===== src/rtl/seq_alu.sv =====
// seq_alu: registered multi-cycle ALU with single-cycle ops plus shift-add
// MUL and restoring DIV/REM.
// Ports: Clk, Reset_n (async, active low), Start/OP/InputA/InputB launch an
// operation; Busy marks MUL/DIV iteration, Done pulses once when
// Out/OutHi/Cond/Zero/DivZero/Illegal take their new, held values.
module seq_alu #(
    parameter int W   = 8,
    parameter int Ops = 4
) (
    input  logic           Clk,
    input  logic           Reset_n,
    input  logic           Start,
    input  logic [Ops-1:0] OP,
    input  logic [W-1:0]   InputA,
    input  logic [W-1:0]   InputB,
    output logic           Busy,
    output logic           Done,
    output logic [W-1:0]   Out,
    output logic [W-1:0]   OutHi,
    output logic           Cond,
    output logic           Zero,
    output logic           DivZero,
    output logic           Illegal
);

    localparam int CW = $clog2(W + 1);

    localparam logic [Ops-1:0] OP_ADD = Ops'(0);
    localparam logic [Ops-1:0] OP_SUB = Ops'(1);
    localparam logic [Ops-1:0] OP_AND = Ops'(2);
    localparam logic [Ops-1:0] OP_OR  = Ops'(3);
    localparam logic [Ops-1:0] OP_NOT = Ops'(4);
    localparam logic [Ops-1:0] OP_XOR = Ops'(5);
    localparam logic [Ops-1:0] OP_LSH = Ops'(6);
    localparam logic [Ops-1:0] OP_RSH = Ops'(7);
    localparam logic [Ops-1:0] OP_SLT = Ops'(8);
    localparam logic [Ops-1:0] OP_SEQ = Ops'(9);
    localparam logic [Ops-1:0] OP_MUL = Ops'(10);
    localparam logic [Ops-1:0] OP_DIV = Ops'(11);

    typedef enum logic [1:0] {
        S_IDLE,
        S_RUN,
        S_FIN
    } state_t;

    state_t        state_q, state_d;
    logic [CW-1:0] cnt_q, cnt_d;
    logic [W-1:0]  hi_q, hi_d;
    logic [W-1:0]  lo_q, lo_d;
    logic [W-1:0]  opb_q, opb_d;
    logic          is_div_q, is_div_d;

    logic          busy_q, busy_d;
    logic          done_q, done_d;
    logic [W-1:0]  out_q, out_d;
    logic [W-1:0]  outhi_q, outhi_d;
    logic          cond_q, cond_d;
    logic          zero_q, zero_d;
    logic          divz_q, divz_d;
    logic          ill_q, ill_d;

    // Single-cycle result path
    logic [W-1:0]  sc_out;
    logic          sc_cond;
    logic          sc_ill;
    logic          shift_ovf;
    logic          is_multi;

    assign shift_ovf = ({1'b0, InputB} >= (W + 1)'(W));
    assign is_multi  = (OP == OP_MUL) || (OP == OP_DIV);

    always_comb begin
        sc_out  = '0;
        sc_cond = 1'b0;
        sc_ill  = 1'b0;
        unique case (OP)
            OP_ADD: sc_out = InputA + InputB;
            OP_SUB: sc_out = InputA - InputB;
            OP_AND: sc_out = InputA & InputB;
            OP_OR:  sc_out = InputA | InputB;
            OP_NOT: sc_out = ~InputA;
            OP_XOR: sc_out = InputA ^ InputB;
            OP_LSH: sc_out = shift_ovf ? '0 : (InputA << InputB);
            OP_RSH: sc_out = shift_ovf ? '0 : (InputA >> InputB);
            OP_SLT: begin
                sc_cond = (InputA < InputB);
                sc_out  = {{(W-1){1'b0}}, sc_cond};
            end
            OP_SEQ: begin
                sc_cond = (InputA == InputB);
                sc_out  = {{(W-1){1'b0}}, sc_cond};
            end
            OP_MUL, OP_DIV: sc_out = '0;
            default: sc_ill = 1'b1;
        endcase
    end

    // One MUL step: add multiplicand into the high half when the current
    // multiplier bit is set, then shift the {carry, hi, lo} pair right.
    logic [W:0]    mul_sum;
    // One DIV step: shift the next dividend bit into the partial remainder
    // and subtract the divisor if it fits. A zero divisor always "fits",
    // which naturally yields an all-ones quotient and remainder = dividend.
    logic [W:0]    div_r;
    logic [W+1:0]  div_diff;
    logic          div_take;
    logic [W-1:0]  step_hi;
    logic [W-1:0]  step_lo;

    always_comb begin
        mul_sum  = {1'b0, hi_q} + (lo_q[0] ? {1'b0, opb_q} : '0);
        div_r    = {hi_q, lo_q[W-1]};
        div_diff = {1'b0, div_r} - {2'b00, opb_q};
        div_take = ~div_diff[W+1];
        if (is_div_q) begin
            step_hi = div_take ? div_diff[W-1:0] : div_r[W-1:0];
            step_lo = {lo_q[W-2:0], div_take};
        end else begin
            step_hi = mul_sum[W:1];
            step_lo = {mul_sum[0], lo_q[W-1:1]};
        end
    end

    always_comb begin
        state_d  = state_q;
        cnt_d    = cnt_q;
        hi_d     = hi_q;
        lo_d     = lo_q;
        opb_d    = opb_q;
        is_div_d = is_div_q;
        busy_d   = busy_q;
        done_d   = 1'b0;
        out_d    = out_q;
        outhi_d  = outhi_q;
        cond_d   = cond_q;
        zero_d   = zero_q;
        divz_d   = divz_q;
        ill_d    = ill_q;
        unique case (state_q)
            S_IDLE: begin
                if (Start && is_multi) begin
                    state_d  = S_RUN;
                    cnt_d    = CW'(W);
                    hi_d     = '0;
                    lo_d     = InputA;
                    opb_d    = InputB;
                    is_div_d = (OP == OP_DIV);
                    busy_d   = 1'b1;
                end else if (Start) begin
                    state_d = S_FIN;
                    done_d  = 1'b1;
                    out_d   = sc_out;
                    outhi_d = '0;
                    cond_d  = sc_cond;
                    zero_d  = (sc_out == '0);
                    divz_d  = 1'b0;
                    ill_d   = sc_ill;
                end
            end
            S_RUN: begin
                hi_d  = step_hi;
                lo_d  = step_lo;
                cnt_d = cnt_q - CW'(1);
                if (cnt_q == CW'(1)) begin
                    state_d = S_FIN;
                    busy_d  = 1'b0;
                    done_d  = 1'b1;
                    out_d   = step_lo;
                    outhi_d = step_hi;
                    cond_d  = 1'b0;
                    zero_d  = (step_lo == '0);
                    divz_d  = is_div_q && (opb_q == '0);
                    ill_d   = 1'b0;
                end
            end
            S_FIN: state_d = S_IDLE;
            default: state_d = S_IDLE;
        endcase
    end

    always_ff @(posedge Clk or negedge Reset_n) begin
        if (!Reset_n) begin
            state_q  <= S_IDLE;
            cnt_q    <= '0;
            hi_q     <= '0;
            lo_q     <= '0;
            opb_q    <= '0;
            is_div_q <= 1'b0;
            busy_q   <= 1'b0;
            done_q   <= 1'b0;
            out_q    <= '0;
            outhi_q  <= '0;
            cond_q   <= 1'b0;
            zero_q   <= 1'b0;
            divz_q   <= 1'b0;
            ill_q    <= 1'b0;
        end else begin
            state_q  <= state_d;
            cnt_q    <= cnt_d;
            hi_q     <= hi_d;
            lo_q     <= lo_d;
            opb_q    <= opb_d;
            is_div_q <= is_div_d;
            busy_q   <= busy_d;
            done_q   <= done_d;
            out_q    <= out_d;
            outhi_q  <= outhi_d;
            cond_q   <= cond_d;
            zero_q   <= zero_d;
            divz_q   <= divz_d;
            ill_q    <= ill_d;
        end
    end

    assign Busy    = busy_q;
    assign Done    = done_q;
    assign Out     = out_q;
    assign OutHi   = outhi_q;
    assign Cond    = cond_q;
    assign Zero    = zero_q;
    assign DivZero = divz_q;
    assign Illegal = ill_q;

endmodule


===== config.mk =====
export PLATFORM = asap7
export DESIGN_NAME = seq_alu
export DESIGN_NICKNAME = d
export VERILOG_FILES = /design/src/rtl/seq_alu.sv
export SDC_FILE = /design/constraint.sdc
export NUM_CORES = 1
export LEC_CHECK = 0
export ABC_AREA = 1
export BUFFER_PORTS_ARGS = -buffer_cell BUFx2_ASAP7_75t_R
export CAP_MARGIN = 0
export CORE_UTILIZATION = 40
export CORNER = BC
export CTS_BUF_LIST = BUFx8_ASAP7_75t_R
export DETAILED_ROUTE_END_ITERATION = 8
export HOLD_SLACK_MARGIN = 8.0
export PLACE_DENSITY = 0.59
export SETUP_SLACK_MARGIN = 30.0
export SLEW_MARGIN = 20
export SYNTH_ARGS = -nofsm -noshare
export SYNTH_HDL_FRONTEND = slang
export SYNTH_SLANG_ARGS = --single-unit

===== constraint.sdc =====
# times in ps, capacitances in fF
create_clock -name Clk -period 270 [get_ports Clk]
set_clock_uncertainty 10 [all_clocks]
set_input_delay 27 -clock Clk [delete_from_list [all_inputs] [get_ports Clk]]
set_output_delay 27 -clock Clk [all_outputs]
set_load 10 [all_outputs]

* After elaboration in Yosys (flattened, before gate mapping)
Index checks and enable logic that the tools add are counted.
** Word-level totals
- Register bits :: 53
- Latch bits :: 0
- Memory bits (writable) :: 0
- Bits in read-only memories :: 0
- Input bits :: 23
- Output and inout port bits :: 22
- Logic and storage cells :: 110
- Memories kept :: 0
** Cells by class
- $add $sub $neg :: 5
- Multipliers :: 0
- Div/mod/pow operators :: 0
- Order comparisons :: 2
- Equal/unequal tests :: 19
- Shifts and indexed selects :: 2
- Mux-type cells :: 48
- Bitwise operators :: 5
- Reductions and logical operators :: 15
** Operators by type and width (number)
- $mux 8 :: 14
- $pmux 8 s10 :: 1
- $pmux 8 s2 :: 4
- $logic_not 8->1 :: 3
- $eq 4x3->1 const B :: 4
- $eq 4x4->1 const B :: 4
- $mux 1 :: 16
- $pmux 1 s2 :: 7
- $reduce_or 12->1 :: 1
- $sub 9x8->10 :: 1
- $add 8x8->9 :: 1
- $add 8x8->8 :: 1
- $and 8x8->8 :: 1
- $eq 4x1->1 const B :: 2
- $eq 4x2->1 const B :: 2
- $eq 8x8->1 :: 1
- $ge 8x4->1 const B :: 1
- $lt 8x8->1 :: 1
- $ne 2x2->1 const B :: 4
- $not 8->8 :: 1
- $or 8x8->8 :: 1
- $pmux 4 s2 :: 1
- $shl 8x8->8 :: 1
- $shr 8x8->8 :: 1
- 17 further kinds :: 22

* Longest topological paths before layout
Gate-level depths: netlist (run 1).
- Depth after elaboration :: 7
- Depth in mapped cells :: 15
- Mapped depth without buffers :: 14

* Worst setup path before layout (run 1)
No wires, ideal clock.
- Path type :: flip-flop to flip-flop
- Start :: register lo_q[0]
- End :: register outhi_q[6], in the netlist OutHi[6]
- Library setup time :: 15.0 ps
- Arrival :: 282.9 ps
- Required time :: 245.0 ps
- Path slack :: -37.9 ps
- Cell stages (with the launch flop) :: 15
- Buffers on the path :: 1
- Period minus slack after synthesis :: 307.9 ps
- Cell sequence :: DFFASRHQNx1 -> BUFx2 -> INVx1 -> AND3x1 -> AO21x1 -> AOI21x1 -> OA21x2 -> OA21x2 -> FAx1 -> FAx1 -> INVx1 -> OA21x2 -> AO21x1 -> AO21x1 -> AOI21x1
** On the way
- Word-level cells in the longest chain between the ends :: 5
** Ends and longest elaborated chain
- from (decl) :: line 50 : logic [W-1:0] lo_q, lo_d;
- from (signal assigned) :: line 202 : lo_q <= lo_d;
- $mux 8 :: line 112 : mul_sum = {1'b0, hi_q} + (lo_q[0] ? {1'b0, opb_q} : '0);
- $add 8x8->9 :: line 112
- $mux 8 :: line 116 : if (is_div_q) begin
- $mux 8 :: line 165 : if (cnt_q == CW'(1)) begin
- $pmux 8 s2 :: line 140 : unique case (state_q)
- to (signal assigned) :: line 208 : outhi_q <= outhi_d;
- to (decl) :: line 57 : logic [W-1:0] outhi_q, outhi_d;
No other way between the ends. The select of a mux whose other input is x is not followed.
A chain may end at the register's enable or synchronous reset.

* Worst setup path in the final report (run 1)
- Start :: register lo_q[0]
- End :: register outhi_q[5], in the netlist OutHi[5]
Same word-level chain as after synthesis.

==> run metrics, run 1 <==
status=finished with violations; violated checks=setup timing; Final Hold Fails=0; Die H=around 17 um; VDD IR max=7419 uV; wire length of the first global-routing pass=3177 um; Data arrival, critical path=296 ps; slew margin rel.=0.4534; H-tree levels=2; Routed Antenna Nets=0; drt pass-1 iters=4; PnR worst setup slack=-10.65 ps; grt ovf=0; CP endpoint=OutHi[5]; filler instances=1230; post-synth cell types=41; busiest layer in global routing=M2; initial detailed-routing violation count=132; Core Area=213.4 sq um; M2 WL=891 um; CTS tree=done; setup violators final=6; final worst path period need=280.6 ps; largest net degree at the start of global routing=54; # rows=54; Worst Path Required=285 ps; total CTS buffers=5; Top Ports=45; diode count=0; overall routing resource usage=0.08824; cell area after synthesis=86.36 sq um; pwr dens=24000 nW/um^2; CP endpoint kind=flop; M3 usage=0.1702; routed length on M3=943 um; most common cell after layout, fill and taps aside=INVx1; M4 routed WL=163 um; max-slew violations=0; M4 Use GR=0.01633; final WL=2020 um; CTS max path bufs=2; kind of start point of the critical path=flop; vias per cell=6.754; area of the die=~280 sq um; start point of the critical path=lo_q[0]; initial core utilization=0.4047; Setup Slack @ Placement=-11.37 ps; I/O Buffers=44; Critical Path Fanout Max=5; vias=about 6800; Mapped Cells=746; final layout net count=about 900; worst-margin pin slew=174.9 ps; Crit Path Class=flop to flop; worst skew pair latency=approximately 39 ps; GPL Wtd Cong=0.5813; synthesized area per cell=about 0.12 sq um; Ys Warns=1; Reg area=20.09 sq um; Tcrit/Tclk final=1.039; synth top area cells=DFFASRHQNx1, NOR2x1, NAND2x1; commonest cells after routing, fill and taps aside=INVx1, NOR2x1, NAND2x1; grt M2 use=0.2335; placed wire-length estimate=around 1600 um; P&R area growth vs syn=16.04%; Hold WC Path Type=primary input to flop; drt wl/cell=2.020 um; RSZ-0062 raised after global routing=yes; number of global-route vias before repair=around 6000; Clock Sinks=53; area of the multi-input gates=58.38 sq um; Synth top area share=0.2327; worst r2r src=lo_q[0]; Pleak=57.07 nW; Worst-path clk slew=15 ps; sequential area share after synthesis=0.2327; Die Width=about 17 um; Reg2Reg Setup Slack=-11 ps; layout cell share with drive strength beyond 1=0.2747; DRC Markers=0; worst hold slack=10.84 ps; post-layout util=0.4697; FF-to-FF path depth=11; reg2reg end=OutHi[5]; post-synth top area cell=DFFASRHQNx1; Max Cap Viol=0; flops & latches, synth=53; Clock Tree Root=BUFx8; fmax=approximately 3600 MHz
[layout make-up]
type                       instances  area share
clock buffer                       6     0.01048
clock inverter                     2    0.001164
inverter                         118     0.05573
multi-input combinational        544      0.5826
sequential                        53      0.2005
tap                              108     0.03143
tie                               53     0.02313
timing repair buffer             116     0.09501
[repair_timing]
action,4_1_cts,5_1_grt
endpoints found under the setup margin,24,26
cloned,0,0
resized for setup,5,1
hold buffers,9,0
endpoints found under the hold margin,8,0
setup buffers,6,2
pin swaps,12,6
[cell usage after synthesis]
cell,count
AND4x1,7
AO221x1,7
AO21x1,57
AND2x2,30
AOI21x1,53
TIEHIx1,1
AO21x2,2
NAND2x2,7
XOR2x2,11
INVx5,2
INVx2,10
OAI21x1,55
OR3x1,2
INVx4,1
BUFx2,20
AO32x1,2
NOR3x1,11
BUFx4f,1
OA211x2,2
INVx1,104
XNOR2x2,6
AND3x1,23
NAND3x1,13
AO22x1,2
OA21x2,21
OR2x2,3
AND5x1,2
NAND2x1,89
AND2x4,1
NOR2x1,100
INVx3,1
AOI22x1,8
BUFx3,5
DFFASRHQNx1,53
OR4x1,2
MAJx2,2
OAI22x1,5
NAND3x2,1
NOR2x2,10
FAx1,10
BUFx6f,4
[metal layers]
metal | vias up | part of all wire
M7 | - | 0
M6 | 0 | 0
M5 | 0 | 0.011
M4 | 26 | 0.081
M3 | 337 | 0.47
M2 | 3761 | 0.44
M1 | 2630 | -
[kinds of logic after synthesis]
logic type      share of synthesized area
simple gates                       0.3419
compound gates                     0.2730
fa+ha+maj                         0.02668
xor+xnor                          0.03157
other cells                     0.0005065
flops                              0.2327
buf+inv                           0.09370
[stage by stage]
step | instances | power, mW | TNS, ps | instance area [sq um]
after floorplan | 798 | 1.841 | -90.92 | 88.94
after global placement | 975 | 2.149 | -34.28 | 97.48
after detailed placement | 975 | 2.152 | -47.49 | 97.48
after CTS | 998 | 2.406 | -44.96 | 100.0
after global routing | 1000 | 2.494 | -108.3 | 100.2
final | 1000 | 2.405 | -43.21 | 100.2
[flip-flops by register name (all words and copies together) (netlist names)]
register and count:
cnt_q 4, Zero 1, Cond 1, OutHi 8, DivZero 1, Out 8, Done 1, hi_q 8
lo_q 8, opb_q 8, Illegal 1, state_q 2, Busy 1, is_div_q 1
[worst min-delay path by stage]
| stage | depth (start not counted) | slack [ps] | from | endpoint |
|---|---|---|---|---|
| 6_report | 2 | 11 | InputA[2] | lo_q[2] |
| 5_1_grt | 2 | 10 | InputA[1] | lo_q[1] |
| 4_1_cts | 2 | 9 | InputA[2] | lo_q[2] |
| 3_5_place_dp | 1 | 30 | Out[0] | Out[0] |
| 3_3_place_gp | 1 | 30 | Out[0] | Out[0] |
| 2_1_floorplan | 0 | 0.1 | Reset_n | Busy |
[report_power, final]
part	internal, mW	switching, mW	leakage, nW	total (mW)
clock network	0.104	0.0996	0.978	0.203
registers	0.461	0.105	5.94	0.566
logic	0.680	0.956	50.2	1.64
[worst max-delay path, stage by stage, from the launching register on]
cell and delay (ps):
DFFASRHQNx1 53, INVx3 13, AND3x2 23, AO21x1 14, AOI21x1 10, OA21x2 14, OA21x2 19, FAx1 26
FAx1 37, AO21x1 19, AO21x2 21, AOI21x1 9
(Power assumes the default switching activity.)
==> run 2, diff against run 1 <==
- CORE_UTILIZATION: 40 -> 50
- PLACE_DENSITY: 0.59 -> 0.7
==> run 2 against run 1 <==
  * The run still ends with setup timing unresolved
  * Cell area is 0.23% higher
  * Largest cell class unchanged
  * First-iteration DRC count is 11% higher
  * Sequential cell count stayed put
==> run metrics, run 2 (same netlist as run 1, synthesis figures left out) <==
PnR worst setup slack=-18.30 ps (-7.648 ps); fin cells=992 (-0.80%); P&R area growth vs syn=16.31%; Routed Antenna Nets=0 (unchanged); slew margin rel.=0.4546 (+0.001196); filler instances=954 (-22%); Critical Path Fanout Max=4 (-1); status=finished with violations; max-slew violations=0 (unchanged); GPL Wtd Cong=0.5929 (+2.0%); Final Hold Fails=0 (unchanged); CTS tree=done; area of the die=229.3 sq um (-18%); # rows=48 (-11%); DRC Markers=0 (unchanged); I/O Buffers=44 (unchanged); worst skew pair latency=39 ps (about the same); total CTS buffers=5 (unchanged); Worst Path Required=285 ps (about the same); CTS max path bufs=2 (unchanged); initial detailed-routing violation count=146 (+11%); Die H=15.14 um (-9.3%); Worst-path clk slew=16 ps (about the same); Core Area=169.4 sq um (-21%); Hold WC Path Type=primary input to async pin; worst hold slack=8.360 ps (-2.481 ps); layout cell share with drive strength beyond 1=0.2813 (+0.006586); final worst path period need=288.3 ps (+7.648 ps); RSZ-0062 raised after global routing=yes; Crit Path Class=flop to flop; VDD IR max=6887 uV (-7.2%); H-tree levels=2 (unchanged); drt wl/cell=2.016 um (-0.19%); Setup Slack @ Placement=-20.40 ps (-9.028 ps); pwr dens=24390 nW/um^2 (+1.6%); overall routing resource usage=0.1081 (+0.01987); fmax=3469 MHz (-2.7%); most common cell after layout, fill and taps aside=INVx1; Data arrival, critical path=303 ps (+8 ps); Tcrit/Tclk final=1.068 (+0.02833); initial core utilization=0.5099 (+0.1052); kind of start point of the critical path=flop; Top Ports=45 (unchanged); final WL=2000 um (-0.99%); Max Cap Viol=0 (unchanged); Die Width=15.14 um (-9.3%); total power=2.450 mW (+1.9%); vias=6853 (+1.5%); vias per cell=6.908 (+2.3%); Pleak=57.71 nW (+1.1%); drt pass-1 iters=4 (unchanged); violated checks=setup timing; grt ovf=0 (unchanged); commonest cells after routing, fill and taps aside=INVx1, NOR2x1, NAND2x1; setup violators final=6 (unchanged); largest net degree at the start of global routing=54 (unchanged); Cell Count Post-Placement=961 (-1.4%); wire length of the first global-routing pass=3192 um (+0.47%); post-layout util=0.5931 (+0.1234); Clock Sinks=53 (unchanged); diode count=0 (unchanged); number of global-route vias before repair=6287 (+4.8%); final layout net count=928 (+0.43%); worst-margin pin slew=174.5 ps (-0.3827 ps); CP endpoint kind=flop; placed wire-length estimate=1629 um (-0.74%); Clock Tree Root=BUFx8
[run 2: changes by cell type in the layout (fill, tap and decap cells not counted), sizes merged]
cell	previous run	this run
BUF	122	125
INV	120	121
[run 2: power by group]
group	leakage (nW)	internal, mW	switching [mW]
sequential	5.94	0.461	0.112
combinational	50.8	0.709	0.971
clock	0.957	0.0916	0.106
total	57.7	1.26	1.19
[run 2: worst paths after layout]
kind / start / endpoint / slack (ps) / depth (start not counted)
min reg2reg: Out[0] / Out[0] / 30 / 1
min in group Clk: OP[3] / Illegal / 10 / 3
max: lo_q[0] / OutHi[6] / -18 / 13
max in group asynchronous: Reset_n / opb_q[6] / 203 / 1
max reg2reg: lo_q[0] / OutHi[6] / -18 / 13
min: Reset_n / Zero / 8 / 1
[run 2: area by class of cell]
class,instances,area (sq um),share of cell area
Clock inverter,3,0.2624,0.002613
Inverter,118,5.599,0.05574
Tap cell,96,2.799,0.02787
Timing Repair Buffer,120,10.06,0.1002
Multi-Input combinational cell,544,58.44,0.5818
Tie cell,53,2.318,0.02308
Sequential cell,53,20.09,0.2000
Clock buffer,5,0.8748,0.008710
[run 2: per-layer routing]
layer  GRT usage  vias to the layer above  wire length, um
M2        0.2608                     3752              738
M4       0.02322                       27              241
M1             -                     2637                -
M7             0                        -                0
M5       0.01479                        0               23
M6             0                        0                0
M3        0.2236                      437              998
[run 2: per-stage QoR]
step | setup TNS, ps | instance area (sq um)
2_1_floorplan | -90.92 | 88.94
3_3_place_gp | -59.66 | 96.96
3_5_place_dp | -96.38 | 96.96
4_1_cts | -92.04 | 99.68
5_1_grt | -128.2 | 100.4
6_report | -88.77 | 100.4
[run 2: repair_timing]
item	4_1_cts	5_1_grt
hold buffers	6	0
setup endpoints to repair	28	25
pin swaps	13	9
resized for setup	9	3
endpoints found under the hold margin	6	0
setup buffers	9	8
[run 2: worst max-delay path: stages, from the launching register on]
cell         delay, ps
DFFASRHQNx1         55
INVx3               11
AO21x1              19
OA21x2              15
AOI21x1             11
OA21x2              17
OA21x2              18
FAx1                22
FAx1                22
INVx1               13
OA21x2              18
AO21x1              14
AO21x2              21
AOI21x1              8
==> run 3, diff against run 2 <==
- CTS_BUF_LIST: BUFx8_ASAP7_75t_R -> not set
- SETUP_SLACK_MARGIN: 30.0 -> 20.0
- SLEW_MARGIN: 20 -> 5
==> run 3 against run 2 <==
  * Via count about the same
  * First-iteration DRC count down 16%
  * Non-clock buffer count grew 4
  * Count of clock-buffer cells in the layout rose by 2
  * The flow still finishes with violations (setup timing)
  * Cell count grew 0.50%
  * Critical path depth unchanged
  * Largest cell class unchanged
  * Total power is 3.1% lower
  * Utilization is 0.16 points lower
==> run metrics, run 3 (same netlist as run 1, synthesis figures left out) <==
Cell Count Post-Placement=962 (+0.10%); routed length on M3=969 um (-2.9%); worst skew pair latency=45 ps (+7 ps); Top Ports=45 (unchanged); Clock Sinks=53 (unchanged); VDD IR max=6606 uV (-4.1%); commonest cells after routing, fill and taps aside=INVx1, NOR2x1, NAND2x1; CP endpoint kind=flop; Die Width=15.14 um (unchanged); Final Hold Fails=0 (unchanged); Worst-path clk slew=23 ps (+7 ps); CTS tree=done; total CTS buffers=5 (unchanged); CP max stage delay=56 ps (about the same); placed wire-length estimate=1626 um (-0.19%); initial detailed-routing violation count=123 (-16%); Max Cap Viol=0 (unchanged); M4 routed WL=231 um (-4.1%); vias per cell=6.873 (-0.52%); vias=6852 (-0.015%); drt pass-1 iters=3 (-1); final worst path period need=286.2 ps (-2.071 ps); number of global-route vias before repair=6421 (+2.1%); # rows=48 (unchanged); fmax=3494 MHz (+0.72%); H-tree levels=2 (unchanged); Clock Tree Root=BUFx4; initial core utilization=0.5099 (unchanged); area of the die=229.3 sq um (unchanged); DRC Markers=0 (unchanged); Pleak=56.99 nW (-1.3%); Die H=15.14 um (unchanged); kind of start point of the critical path=flop; TNS Setup=-60.86 ps (+27.91 ps); I/O Buffers=44 (unchanged); GPL Wtd Cong=0.5808 (-2.0%); most frequent CP cell=OA21x2; Data arrival, critical path=309 ps (+6 ps); total power=2.375 mW (-3.1%); placed cell areas=96.90 sq um (about the same); max-slew violations=0 (unchanged); Hold WC Path Type=primary input to async pin; post-layout util=0.5914 (-0.001635); P&R area growth vs syn=15.99%; slew margin rel.=0.4215 (-0.03312); drt wl/cell=1.975 um (-2.0%); M2 WL=742 um (+0.54%); overall routing resource usage=0.1082 (about the same); final WL=1969 um (-1.6%); final layout net count=933 (+0.54%); violated checks=setup timing; wire length of the first global-routing pass=3197 um (+0.16%); layout cell share with drive strength beyond 1=0.2808 (-0.0004509); fin cells=997 (+0.50%); worst-margin pin slew=185.1 ps (+10.60 ps); RSZ-0062 raised after global routing=yes; Tcrit/Tclk final=1.060 (-0.007672); Worst path slowest cell=DFFASRHQNx1; post-route cell area=100.2 sq um (-0.28%); CTS max path bufs=2 (unchanged); grt ovf=0 (unchanged); status=finished with violations; filler instances=974 (+2.1%); Critical Path Fanout Max=4 (unchanged); setup violators final=6 (unchanged); Setup Slack @ Placement=-19.01 ps (+1.392 ps); largest net degree at the start of global routing=54 (unchanged); most common cell after layout, fill and taps aside=INVx1; PnR worst setup slack=-16.23 ps (+2.071 ps); pwr dens=23710 nW/um^2 (-2.8%); Crit Path Class=flop to flop; worst hold slack=9.461 ps (+1.102 ps); diode count=0 (unchanged); Worst Path Required=293 ps (+8 ps); Routed Antenna Nets=0 (unchanged); Core Area=169.4 sq um (unchanged); worst-path cell chain=INVx3, AND3x2, AO21x1, AOI21x1, OA21x2, OA21x2, FAx1, FAx1, INVx1, OA21x2, AO21x1, AO21x2, AOI21x1
## run 3: where the power goes
part | internal (mW) | leakage [nW] | switching, mW
Clock | 0.0775 | 0.734 | 0.0960
Combinational | 0.677 | 50.3 | 0.957
Sequential | 0.459 | 5.94 | 0.109
## run 3: per-layer routing
metal  part of all wire  GRT usage
M3                 0.49     0.2196
M5                0.013    0.01569
M7                    0          0
M4                 0.12    0.02200
M6                    0          0
M2                 0.38     0.2665
## run 3: area by class of cell
cell class	instances	area [sq um]	share of cell area
Clock buffer	7	0.8165	0.008151
Inverter	118	5.570	0.05560
Clock inverter	1	0.1021	0.001019
Tap cell	96	2.799	0.02795
Multi-Input combinational cell	545	58.41	0.5831
Timing Repair Buffer	124	10.06	0.1004
Tie cell	53	2.318	0.02314
Sequential cell	53	20.09	0.2006
## run 3: worst max-delay path, delay by kind of cell (launching register included)
| family | cells | cell delay (ps) |
|---|---|---|
| AO/OA/AOI/OAI | 8 | 125 |
| adder cells (fa/ha/maj) | 2 | 44 |
| flip-flops | 1 | 56 |
| buffers and inverters | 2 | 23 |
| AND/OR/NAND/NOR | 1 | 15 |
## run 3: repair_timing
action,4_1_cts,5_1_grt
hold buffers,18,0
setup buffers,4,4
pin swaps,11,6
setup endpoints to repair,19,21
endpoints found under the hold margin,30,0
gates cloned,1,0
gates resized for setup,7,2
## run 3: worst paths after layout
kind                            depth (start not counted)  slack, ps    start        to
worst max-delay path                                   13        -16  lo_q[0]  OutHi[6]
worst min-delay path                                    2          9  Reset_n   lo_q[3]
worst max register to register                         13        -16  lo_q[0]  OutHi[6]
worst min register to register                          1         30   Out[6]    Out[6]
max in group asynchronous                               2        194  Reset_n      Busy
min in group Clk                                        3         10    OP[0]  is_div_q
